[config.mk]
export PLATFORM = ihp-sg13g2
export DESIGN_NAME = pipe_scroller_flat
export DESIGN_NICKNAME = d
export VERILOG_FILES = /design/src/rtl/pipe_pkg.sv /design/src/rtl/pipe_scroller_if.sv /design/src/rtl/pipe_lfsr.sv /design/src/rtl/pipe_scroller.sv /design/src/flat_wrapper.sv
export SDC_FILE = /design/constraint.sdc
export NUM_CORES = 1
export LEC_CHECK = 0
export ABC_AREA = 0
export BUFFER_PORTS_ARGS = -buffer_cell sg13g2_buf_2
export CAP_MARGIN = 20
export CORE_UTILIZATION = 25
export DETAILED_ROUTE_END_ITERATION = 12
export GPL_ROUTABILITY_DRIVEN = 0
export SKIP_LAST_GASP = 1
export SLEW_MARGIN = 10
export SYNTH_ARGS = -nofsm -noshare
export SYNTH_HDL_FRONTEND = slang
export SYNTH_SLANG_ARGS = --single-unit
[constraint.sdc]
create_clock -name clk -period 1.6 [get_ports clk]
set_input_delay 0 -clock clk [delete_from_list [all_inputs] [get_ports clk]]
set_output_delay 0 -clock clk [all_outputs]
set_load 0.005 [all_outputs]
[src/rtl/pipe_pkg.sv]
// pipe_pkg: shared column types and LFSR step for the pipe scroller.
package pipe_pkg;
  localparam int COL_W = 16;
  localparam int SEL_W = 3;
  typedef logic [COL_W-1:0] col_t;
  // x^8+x^6+x^5+x^4+1 as a left-shifting Fibonacci register taps bits 7,5,4,3
  localparam logic [7:0] LFSR_TAPS = 8'hB8;
  function automatic logic [7:0] lfsr_next(input logic [7:0] q);
    return {q[6:0], ^(q & LFSR_TAPS)};
  endfunction
endpackage

[src/rtl/pipe_scroller_if.sv]
// pipe_scroller_if: playfield control, pattern exchange and display/collision outputs.
interface pipe_scroller_if #(parameter int IDX_W = 4);
  import pipe_pkg::*;
  logic enable;
  logic clear;
  col_t col_data;
  logic [SEL_W-1:0] pipe_sel;
  logic scroll_tick;
  logic pipe_inserted;
  col_t bird_col_data;
  logic [IDX_W-1:0] disp_col_idx;
  col_t disp_col_data;
  modport master(output enable, clear, col_data,
                 input pipe_sel, scroll_tick, pipe_inserted, bird_col_data, disp_col_idx, disp_col_data);
  modport slave(input enable, clear, col_data,
                output pipe_sel, scroll_tick, pipe_inserted, bird_col_data, disp_col_idx, disp_col_data);
endinterface

[src/rtl/pipe_lfsr.sv]
// pipe_lfsr: 8-bit pattern-select LFSR, advanced one step per step pulse.
module pipe_lfsr
  import pipe_pkg::*;
(
  input  logic       clk,
  input  logic       rst_n,
  input  logic       step,
  input  logic [7:0] seed,
  output logic [7:0] q
);
  always_ff @(posedge clk or negedge rst_n)
    if (!rst_n) q <= seed;
    else if (step) q <= lfsr_next(q);
endmodule

[src/rtl/pipe_scroller.sv]
// pipe_scroller: scrolling pipe playfield with LFSR pattern choice,
// bird-column tap and a free-running column scan for the LED driver.
module pipe_scroller
  import pipe_pkg::*;
#(
  parameter int         NCOLS      = 16,
  parameter int         TICK_DIV   = 4,
  parameter int         PIPE_WIDTH = 2,
  parameter int         PIPE_GAP   = 4,
  parameter int         BIRD_COL   = 3,
  parameter logic [7:0] SEED       = 8'h5A
) (
  input logic clk,
  input logic rst_n,
  pipe_scroller_if.slave bus
);
  localparam int IDX_W = $clog2(NCOLS);
  localparam int TW = $clog2(TICK_DIV);
  localparam int PW = $clog2(PIPE_WIDTH + PIPE_GAP);
  localparam logic [IDX_W-1:0] IDX_LAST = IDX_W'(NCOLS - 1);
  localparam logic [TW-1:0] TICK_LAST = TW'(TICK_DIV - 1);
  localparam logic [PW-1:0] PHASE_LAST = PW'(PIPE_WIDTH + PIPE_GAP - 1);
  logic [TW-1:0] tick_cnt;
  logic [PW-1:0] phase;
  col_t cols [NCOLS];
  logic [7:0] lfsr;
  logic [7:0] lfsr_nx;
  logic step;
  logic wrap;
  assign step = bus.enable && tick_cnt == TICK_LAST && !bus.clear;
  assign wrap = phase == PHASE_LAST;
  assign lfsr_nx = lfsr_next(lfsr);
  assign bus.bird_col_data = cols[BIRD_COL];
  pipe_lfsr u_lfsr (.clk(clk), .rst_n(rst_n), .step(step && wrap), .seed(SEED), .q(lfsr));
  always_ff @(posedge clk or negedge rst_n)
    if (!rst_n) begin
      tick_cnt <= '0;
      phase <= '0;
      cols <= '{default: '0};
      bus.pipe_sel <= SEED[SEL_W-1:0];
      bus.scroll_tick <= 1'b0;
      bus.pipe_inserted <= 1'b0;
    end else begin
      bus.scroll_tick <= step;
      bus.pipe_inserted <= step && phase == '0;
      if (bus.clear) begin
        tick_cnt <= '0;
        phase <= '0;
        cols <= '{default: '0};
      end else if (bus.enable) begin
        tick_cnt <= step ? '0 : tick_cnt + 1'b1;
        if (step) begin
          for (int i = 0; i < NCOLS - 1; i++) cols[i] <= cols[i+1];
          cols[NCOLS-1] <= phase < PW'(PIPE_WIDTH) ? bus.col_data : '0;
          phase <= wrap ? '0 : phase + 1'b1;
          // new pattern is chosen only between pipes, so col_data is long settled
          if (wrap) bus.pipe_sel <= lfsr_nx[SEL_W-1:0];
        end
      end
    end
  always_ff @(posedge clk or negedge rst_n)
    if (!rst_n) begin
      bus.disp_col_idx <= '0;
      bus.disp_col_data <= '0;
    end else begin
      bus.disp_col_idx <= bus.disp_col_idx == IDX_LAST ? '0 : bus.disp_col_idx + 1'b1;
      bus.disp_col_data <= cols[bus.disp_col_idx];
    end
endmodule

[src/flat_wrapper.sv]
// flat-port wrapper written by rule: the top's interface ports become plain ports
module pipe_scroller_flat import pipe_pkg::*;
#(
  parameter int         NCOLS      = 16,
  parameter int         TICK_DIV   = 4,
  parameter int         PIPE_WIDTH = 2,
  parameter int         PIPE_GAP   = 4,
  parameter int         BIRD_COL   = 3,
  parameter logic [7:0] SEED       = 8'h5A
)
  (clk, rst_n, bus_enable, bus_clear, bus_col_data, bus_pipe_sel, bus_scroll_tick, bus_pipe_inserted, bus_bird_col_data, bus_disp_col_idx, bus_disp_col_data);
  pipe_scroller_if #(.IDX_W(4)) bus_i ();
  input logic clk;
  input logic rst_n;
  input wire logic [$bits(bus_i.enable)-1:0] bus_enable;
  input wire logic [$bits(bus_i.clear)-1:0] bus_clear;
  input wire logic [$bits(bus_i.col_data)-1:0] bus_col_data;
  output wire logic [$bits(bus_i.pipe_sel)-1:0] bus_pipe_sel;
  output wire logic [$bits(bus_i.scroll_tick)-1:0] bus_scroll_tick;
  output wire logic [$bits(bus_i.pipe_inserted)-1:0] bus_pipe_inserted;
  output wire logic [$bits(bus_i.bird_col_data)-1:0] bus_bird_col_data;
  output wire logic [$bits(bus_i.disp_col_idx)-1:0] bus_disp_col_idx;
  output wire logic [$bits(bus_i.disp_col_data)-1:0] bus_disp_col_data;
  assign bus_i.enable = bus_enable;
  assign bus_i.clear = bus_clear;
  assign bus_i.col_data = bus_col_data;
  assign bus_pipe_sel = bus_i.pipe_sel;
  assign bus_scroll_tick = bus_i.scroll_tick;
  assign bus_pipe_inserted = bus_i.pipe_inserted;
  assign bus_bird_col_data = bus_i.bird_col_data;
  assign bus_disp_col_idx = bus_i.disp_col_idx;
  assign bus_disp_col_data = bus_i.disp_col_data;
  pipe_scroller #(.NCOLS(NCOLS), .TICK_DIV(TICK_DIV), .PIPE_WIDTH(PIPE_WIDTH), .PIPE_GAP(PIPE_GAP), .BIRD_COL(BIRD_COL), .SEED(SEED)) u_core (.clk(clk), .rst_n(rst_n), .bus(bus_i));
endmodule
==> impl_metrics.yaml, run 1 <==
yosys:
  synth_most_common_cell: "nand2_1"
  synth_area_um2: 25200
  synth_compound_area_share_pct: 12.1
  ys_types: 24
  synth_top_area_share_pct: 56.6
  yosys.area.top_type: "dfrbpq_1"
  synth_ff_type: "dfrbpq_1"
  synth_xor_xnor_area_share_pct: 0.518
  yosysWarnings: 1
  synth-simple-area-share_pct: 17.2
  ys_seq_area_share_pct: 56.6
  synth_cells: 1439
  ys_seq_elements: 291
  muxShareOfSynthArea_pct: 8.81
  synth_common_cells: "nand2_1 (502), dfrbpq_1 (291), a21oi_1 (255)"
  synth_comb_area_leader: "simple AND/OR/NAND/NOR gates"
  yosys-top-cells-area: "dfrbpq_1 (57%), nand2_1 (14%), a21oi_1 (9.2%)"
  syn_area_per_cell_um2: 17.5
  synthesis.nets: 1459
die:
  io_pins: 61
  die_h_um: 352
  nWellTaps: 0
  die-area_um2: 124000
  std_cell_rows: 83
  design.core.area_um2: 99400
  initial_core_util_pct: 25.4
  die_x_um: 352
final_layout:
  multiInputGateArea_um2: 9720
  fillerInstances: 6495
  regArea_um2: 14300
  instances_no_fill: 1689
  fin_nets: 1707
  area.growth.synth_to_final_pct: 16.2
  layout-drive-gt1-share_pct: 9.24
  n_antenna_cell: 0
  final_area_um2: 29300
setup_path:
  criticalPathCategory: "reg -> reg"
  cp.arrival_ns: 1.53
  critPathRequiredTime_ns: 1.75
  crit_path_max_fanout: 8
  start_kind: "flop"
  crit_path_end_kind: "flop"
cts:
  ctsLongestPathBuffers: 3
  clk_pin_slew_ns: 0.02
  worstSkewPairLatency_ns: 0.27
  cts_setup_buffers: 0
  cts_buffers: 46
  htreeDepth: 3
  root_buffer: "buf_16"
  cts.sinks: 291
  cts_tree: "built"
power_and_ir_drop:
  p_leak_nw: 4540
  finalPower_mw: 17.0
  p_per_area_nw_per_um2: 580
  irDropWorstVdd_mv: 17.2
sta:
  period_share_pct: 86.1
  worst_pin_slew_ns: 0.359
  drv_fanout: 0
  hold_violations: 0
  finalCriticalPeriod_ns: 1.38
  finalClockSkew_ns: 0.00560
  max-slew-margin-rel_pct: 85.7
  drv_slew: 0
  setup_viol: 0
  fin_ws_ns: 0.222
  rsz0062_at_grt: "no"
  fmax_ghz: 0.726
  tns_ns: 0
grt:
  grtUsageTotal_pct: 5.45
  grt_pass1_vias: 11400
  top_usage_layer: "Metal2"
  grt_overflow: 0
  grt_pass1_wl_mm: 80.4
  use_metal2_pct: 11.6
  grtUsagemetal4_pct: 0
  antenna_found_initial: 0
  grt_max_degree: 9
  gr-usage-metal3_pct: 10.3
drt:
  num_vias: 11000
  drcViolationCount: 0
  detail-route-antenna-nets: 0
  drtIter0Drc: 606
  drt_wl_total_mm: 52.0
  drt_pass1_iterations: 4
  post_drt_wl_per_cell_um: 30.8
  via_per_inst: 6.50
placed_design:
  portBuffers: 60
  pre_cts_slack_ns: 0.223
  post-dp-hpwl_mm: 40.2
  placed_area_um2: 26700
  dpl.cell_count: 1620
min_path:
  min_path_type: "in -> async"
status:
  outcome: "finished, final reports clean"
run:
  maxCapViolations: 0
[per-stage QoR]
step | util (%) | hold WS, ns
floorplan | - | 0.0970
global placement | 26.9 | 0.189
detailed placement | 26.9 | 0.192
finish | 29.5 | 0.151
global route | 29.5 | 0.129
CTS | 29.5 | 0.125
[worst paths after layout]
| path | from | to | slack [ns] | cells past startpoint |
|---|---|---|---|---|
| max | u_core.bus.disp_col_idx[0]$_DFF_PN0_ | u_core.bus.disp_col_data[11]$_DFF_PN0_ | 0.22 | 8 |
| max in group asynchronous | rst_n | u_core.cols[75]$_DFFE_PN0P_ | 0.89 | 4 |
| max reg2reg | u_core.bus.disp_col_idx[0]$_DFF_PN0_ | u_core.bus.disp_col_data[11]$_DFF_PN0_ | 0.22 | 8 |
| min reg2reg | u_core.u_lfsr.q[2]$_DFFE_PN0P_ | u_core.u_lfsr.q[3]$_DFFE_PN1P_ | 0.28 | 1 |
| min | rst_n | u_core.cols[172]$_DFFE_PN0P_ | 0.15 | 2 |
| min in group clk | u_core.u_lfsr.q[2]$_DFFE_PN0P_ | u_core.u_lfsr.q[3]$_DFFE_PN1P_ | 0.28 | 1 |
[final cells by class]
| class | instances | share of cell area, % |
|---|---|---|
| clock buffers | 50 | 7.74 |
| flip-flops and latches | 291 | 48.7 |
| inverters | 23 | 0.427 |
| repair buffers | 333 | 9.96 |
| multi-input cells | 992 | 33.2 |
[worst max-delay path, cell delays in order, from the launching register on]
cell and delay [ns]:
dfrbpq_1 0.31, buf_2 0.17, buf_2 0.19, buf_1 0.13, nand2b_1 0.06, o21ai_1 0.07
a221oi_1 0.14, o21ai_1 0.12, nand2_1 0.06
[flip-flops by register name, indices dropped and copies added (netlist names)]
register and flops:
u_core.bus.scroll_tick 1, u_core.u_lfsr.q 6, u_core.bus.pipe_sel 2, u_core.bus.pipe_inserted 1, u_core.cols 240, u_core.tick_cnt 2
u_core.bus.bird_col_data 16, u_core.bus.disp_col_data 16, u_core.bus.disp_col_idx 4, u_core.phase 3
[routing by layer]
layer / up-vias / routed length, um
Metal5: - / 144
Metal4: 11 / 807
Metal1: 5598 / -
Metal2: 5205 / 24000
Metal3: 160 / 27000
[report_power, final]
part	switching (mW)	internal, mW
Combinational	0.232	0.0996
Clock	2.25	4.54
Sequential	0.00702	9.86
[layout by cell type (no fill, tap or decap)]
cell type,count
nor2_2,1
a221oi_1,7
xnor2_1,7
nand2b_1,19
nand2_1,502
dlygate4sd3_1,19
dfrbpq_1,291
nand3_1,8
nor4_2,1
and4_1,1
nor2_1,40
buf_16,50
buf_1,210
buf_8,7
buf_2,90
inv_1,23
o21ai_1,40
nor2b_1,5
buf_4,7
mux2_1,30
nor3_1,5
a21oi_1,255
a22oi_1,24
and3_1,1
xor2_1,2
mux4_1,44
[timing repair]
| action | CTS | global route |
|---|---|---|
| hold buffers | 19 | 0 |
| gates resized for setup | 0 | 0 |
| hold endpoints to repair | 22 | 0 |
[cells by family (layout without fill, tap and decap cells)]
group                  Yosys count  in the layout
AND/OR/NAND/NOR                583            583
multiplexers                    74             74
flip-flops                     291            291
XOR/XNOR                         9              9
AO/OA/AOI/OAI                  326            326
buffers and inverters          156            406
(Power assumes the default switching activity.)
==> run 2, diff against run 1 <==
--- a/config.mk
+++ b/config.mk
@@ -10,4 +10,5 @@
 export CAP_MARGIN = 20
 export CORE_UTILIZATION = 25
+export CTS_BUF_LIST = sg13g2_buf_8
 export DETAILED_ROUTE_END_ITERATION = 12
 export GPL_ROUTABILITY_DRIVEN = 0
==> constraint.sdc (replaced) <==
create_clock -name clk -period 1.6 [get_ports clk]
set_input_delay 0 -clock clk [delete_from_list [all_inputs] [get_ports clk]]
set_output_delay 0 -clock clk [all_outputs]
set_load 0.1 [all_outputs]
==> impl_metrics.yaml, run 2 (synthesis gave the netlist of run 1 again) <==
status:
  outcome: "finished, final reports clean"
cts:
  cts_tree: "built"
  cts.sinks: 291
  ctsHoldBuffers: 19
  cts_setup_buffers: 0
  cts_resized: 0
  worstSkewPairLatency_ns: 0.30
  cts_buffers: 46
  root_buffer: "buf_8"
  ctsLongestPathBuffers: 3
  htreeDepth: 3
  clk_pin_slew_ns: 0.03
setup_path:
  critPathRequiredTime_ns: 1.78
  crit_path_max_fanout: 8
  criticalPathCategory: "reg -> reg"
  path_cells: "buf_2 -> buf_2 -> buf_1 -> nand2b_1 -> o21ai_1 -> a221oi_1 -> o21ai_1 -> nand2_1"
  start_kind: "flop"
  crit_path_end_kind: "flop"
  cp_slowest_cell: "dfrbpq_1"
  crit_path_max_incr_delay_ns: 0.31
  cp.arrival_ns: 1.58
drt:
  drtIter0Drc: 670
  post_drt_wl_per_cell_um: 30.7
  via_per_inst: 6.47
  num_vias: 10900
  drt_pass1_iterations: 5
  drcViolationCount: 0
  drt_wl_total_mm: 51.9
  detail-route-antenna-nets: 0
final_layout:
  area.growth.synth_to_final_pct: 11.8
  fin_nets: 1707
  fillerInstances: 6594
  final_common_cell: "nand2_1"
  largest-register: "u_core.cols"
  largest_register_ffs: 240
  layout-drive-gt1-share_pct: 9.24
  mostFrequentLayoutCells: "nand2_1 (502), dfrbpq_1 (291), a21oi_1 (255), buf_1 (210), buf_2 (90)"
  n_antenna_cell: 0
  final_area_um2: 28200
grt:
  grtUsageTotal_pct: 5.44
  antenna_found_initial: 0
  grt_pass1_vias: 11400
  grt_max_degree: 9
  grt_pass1_wl_mm: 80.4
  grt_overflow: 0
placed_design:
  pre_cts_slack_ns: 0.223
  placed_area_um2: 26700
  portBuffers: 60
  post-dp-hpwl_mm: 40.2
sta:
  tns_ns: 0
  max-slew-margin-rel_pct: 85.7
  setup_viol: 0
  rsz0062_at_grt: "no"
  fin_ws_ns: 0.208
  hold_violations: 0
  finalCriticalPeriod_ns: 1.39
  drv_slew: 0
  fmax_ghz: 0.718
  finalClockSkew_ns: 0.0139
  period_share_pct: 87.0
  drv_fanout: 0
  worst_pin_slew_ns: 0.358
power_and_ir_drop:
  p_leak_nw: 4570
  p_per_area_nw_per_um2: 508
  irDropWorstVdd_mv: 6.81
min_path:
  min_path_type: "in -> async"
die:
  die_h_um: 352
  io_pins: 61
  design.core.area_um2: 99400
  die_x_um: 352
  std_cell_rows: 83
  nWellTaps: 0
  initial_core_util_pct: 25.4
  die-area_um2: 124000
run:
  maxCapViolations: 0
run 2: cell count changes in the layout (fill, tap and decap cells not counted):
| cell | change |
|---|---|
| buf_16 | -50 |
| buf_8 | +49 |
| inv_4 | +1 |
run 2: per-layer routing:
layer / vias up / routed length, um / track usage (%) / part of all wire (%)
Metal5: - / 6 / 0 / 0.012
Metal4: 2 / 867 / 0 / 1.7
Metal3: 158 / 27100 / 10.2 / 52
Metal2: 5170 / 23900 / 11.6 / 46
Metal1: 5603 / - / - / -
run 2: stage by stage:
step	cells	hold slack, ns	util [%]	power (mW)
6_report	1689	0.114	28.4	14.3
5_1_grt	1689	0.104	28.4	14.6
4_1_cts	1689	0.110	28.4	14.3
3_5_place_dp	1620	0.192	26.9	10.2
3_3_place_gp	1618	0.189	26.9	10.2
2_1_floorplan	1439	0.0970	-	10.0
run 2: cell type report:
class | count | area [um^2] | share of cell area, %
flip-flops and latches | 291 | 14300 | 50.6
inverters | 23 | 125 | 0.444
clock inverters | 1 | 10.9 | 0.0386
multi-input cells | 992 | 9720 | 34.5
repair buffers | 333 | 2920 | 10.4
clock buffers | 49 | 1160 | 4.10
run 2: final timing paths:
path / startpoint / slack (ns) / to / cells past startpoint
max in group asynchronous: rst_n / 0.93 / u_core.cols[77]$_DFFE_PN0P_ / 4
setup reg to reg: u_core.bus.disp_col_idx[0]$_DFF_PN0_ / 0.21 / u_core.bus.disp_col_data[11]$_DFF_PN0_ / 8
setup / recovery: u_core.bus.disp_col_idx[0]$_DFF_PN0_ / 0.21 / u_core.bus.disp_col_data[11]$_DFF_PN0_ / 8
hold / removal: rst_n / 0.11 / u_core.cols[172]$_DFFE_PN0P_ / 2
hold reg to reg: u_core.u_lfsr.q[2]$_DFFE_PN0P_ / 0.29 / u_core.u_lfsr.q[3]$_DFFE_PN1P_ / 1
min in group clk: bus_clear / 0.26 / u_core.phase[0]$_DFFE_PN0P_ / 3
run 2: critical path: cells and delay by family (launching register included):
kind | cells | cell delay (ns)
flops | 1 | 0.31
simple gates | 2 | 0.13
buf+inv | 3 | 0.50
compound gates | 3 | 0.33
run 2: report_power, final:
part           total (mW)  internal (mW)  switching (mW)
logic               0.332         0.0996           0.232
clock network        4.15           2.26            1.88
registers            9.84           9.83         0.00704
==> run 3, diff against run 2 <==
CAP_MARGIN = 0   (was 20)
CORE_UTILIZATION = not set   (was 25)
SYNTH_HIERARCHICAL = 1   (was not set)
==> impl_metrics.yaml, run 3 <==
status:
  outcome: "did not finish"
  firstError: "ERROR: Found 8 problems in 'check -assert'."
  haltStage: "synthesis"
yosys:
  ys_types: 26
  ys_seq_elements: 286
  yosysWarnings: 0
  synth_top_area_share_pct: 56.4
  yosys.area.top_type: "dfrbpq_1"
  ys_area_um2: 24800
  synth_common_cells: "nand2_1 (502), dfrbpq_1 (286), a21oi_1 (255)"
  yosys_cells: 1417
  ys_seq_area_share_pct: 56.4
  synth_ff_type: "dfrbpq_1"
  synth_most_common_cell: "nand2_1"
  yosys-top-cells-area: "dfrbpq_1 (56%), nand2_1 (15%), a21oi_1 (9.3%)"
## run 3: changes by cell type after synthesis, moves of 3 or more
cell      before  now
nor3_1         5    9
inv_1         23   20
o21ai_1       40   36
dfrbpq_1     291  286
nor2_1        40   29
mux2_1        30   27
## run 3: cell families after synthesis
| logic type | Yosys count | synth area share, % |
|---|---|---|
| DFF | 286 | 56.4 |
| other | 2 | 0.0584 |
| AOI/OAI and AO/OA | 319 | 11.9 |
| xor gates and xnor gates | 12 | 0.701 |
| buffers and inverters | 150 | 4.64 |
| and+or+nand+nor | 575 | 17.2 |
| muxes | 73 | 9.03 |
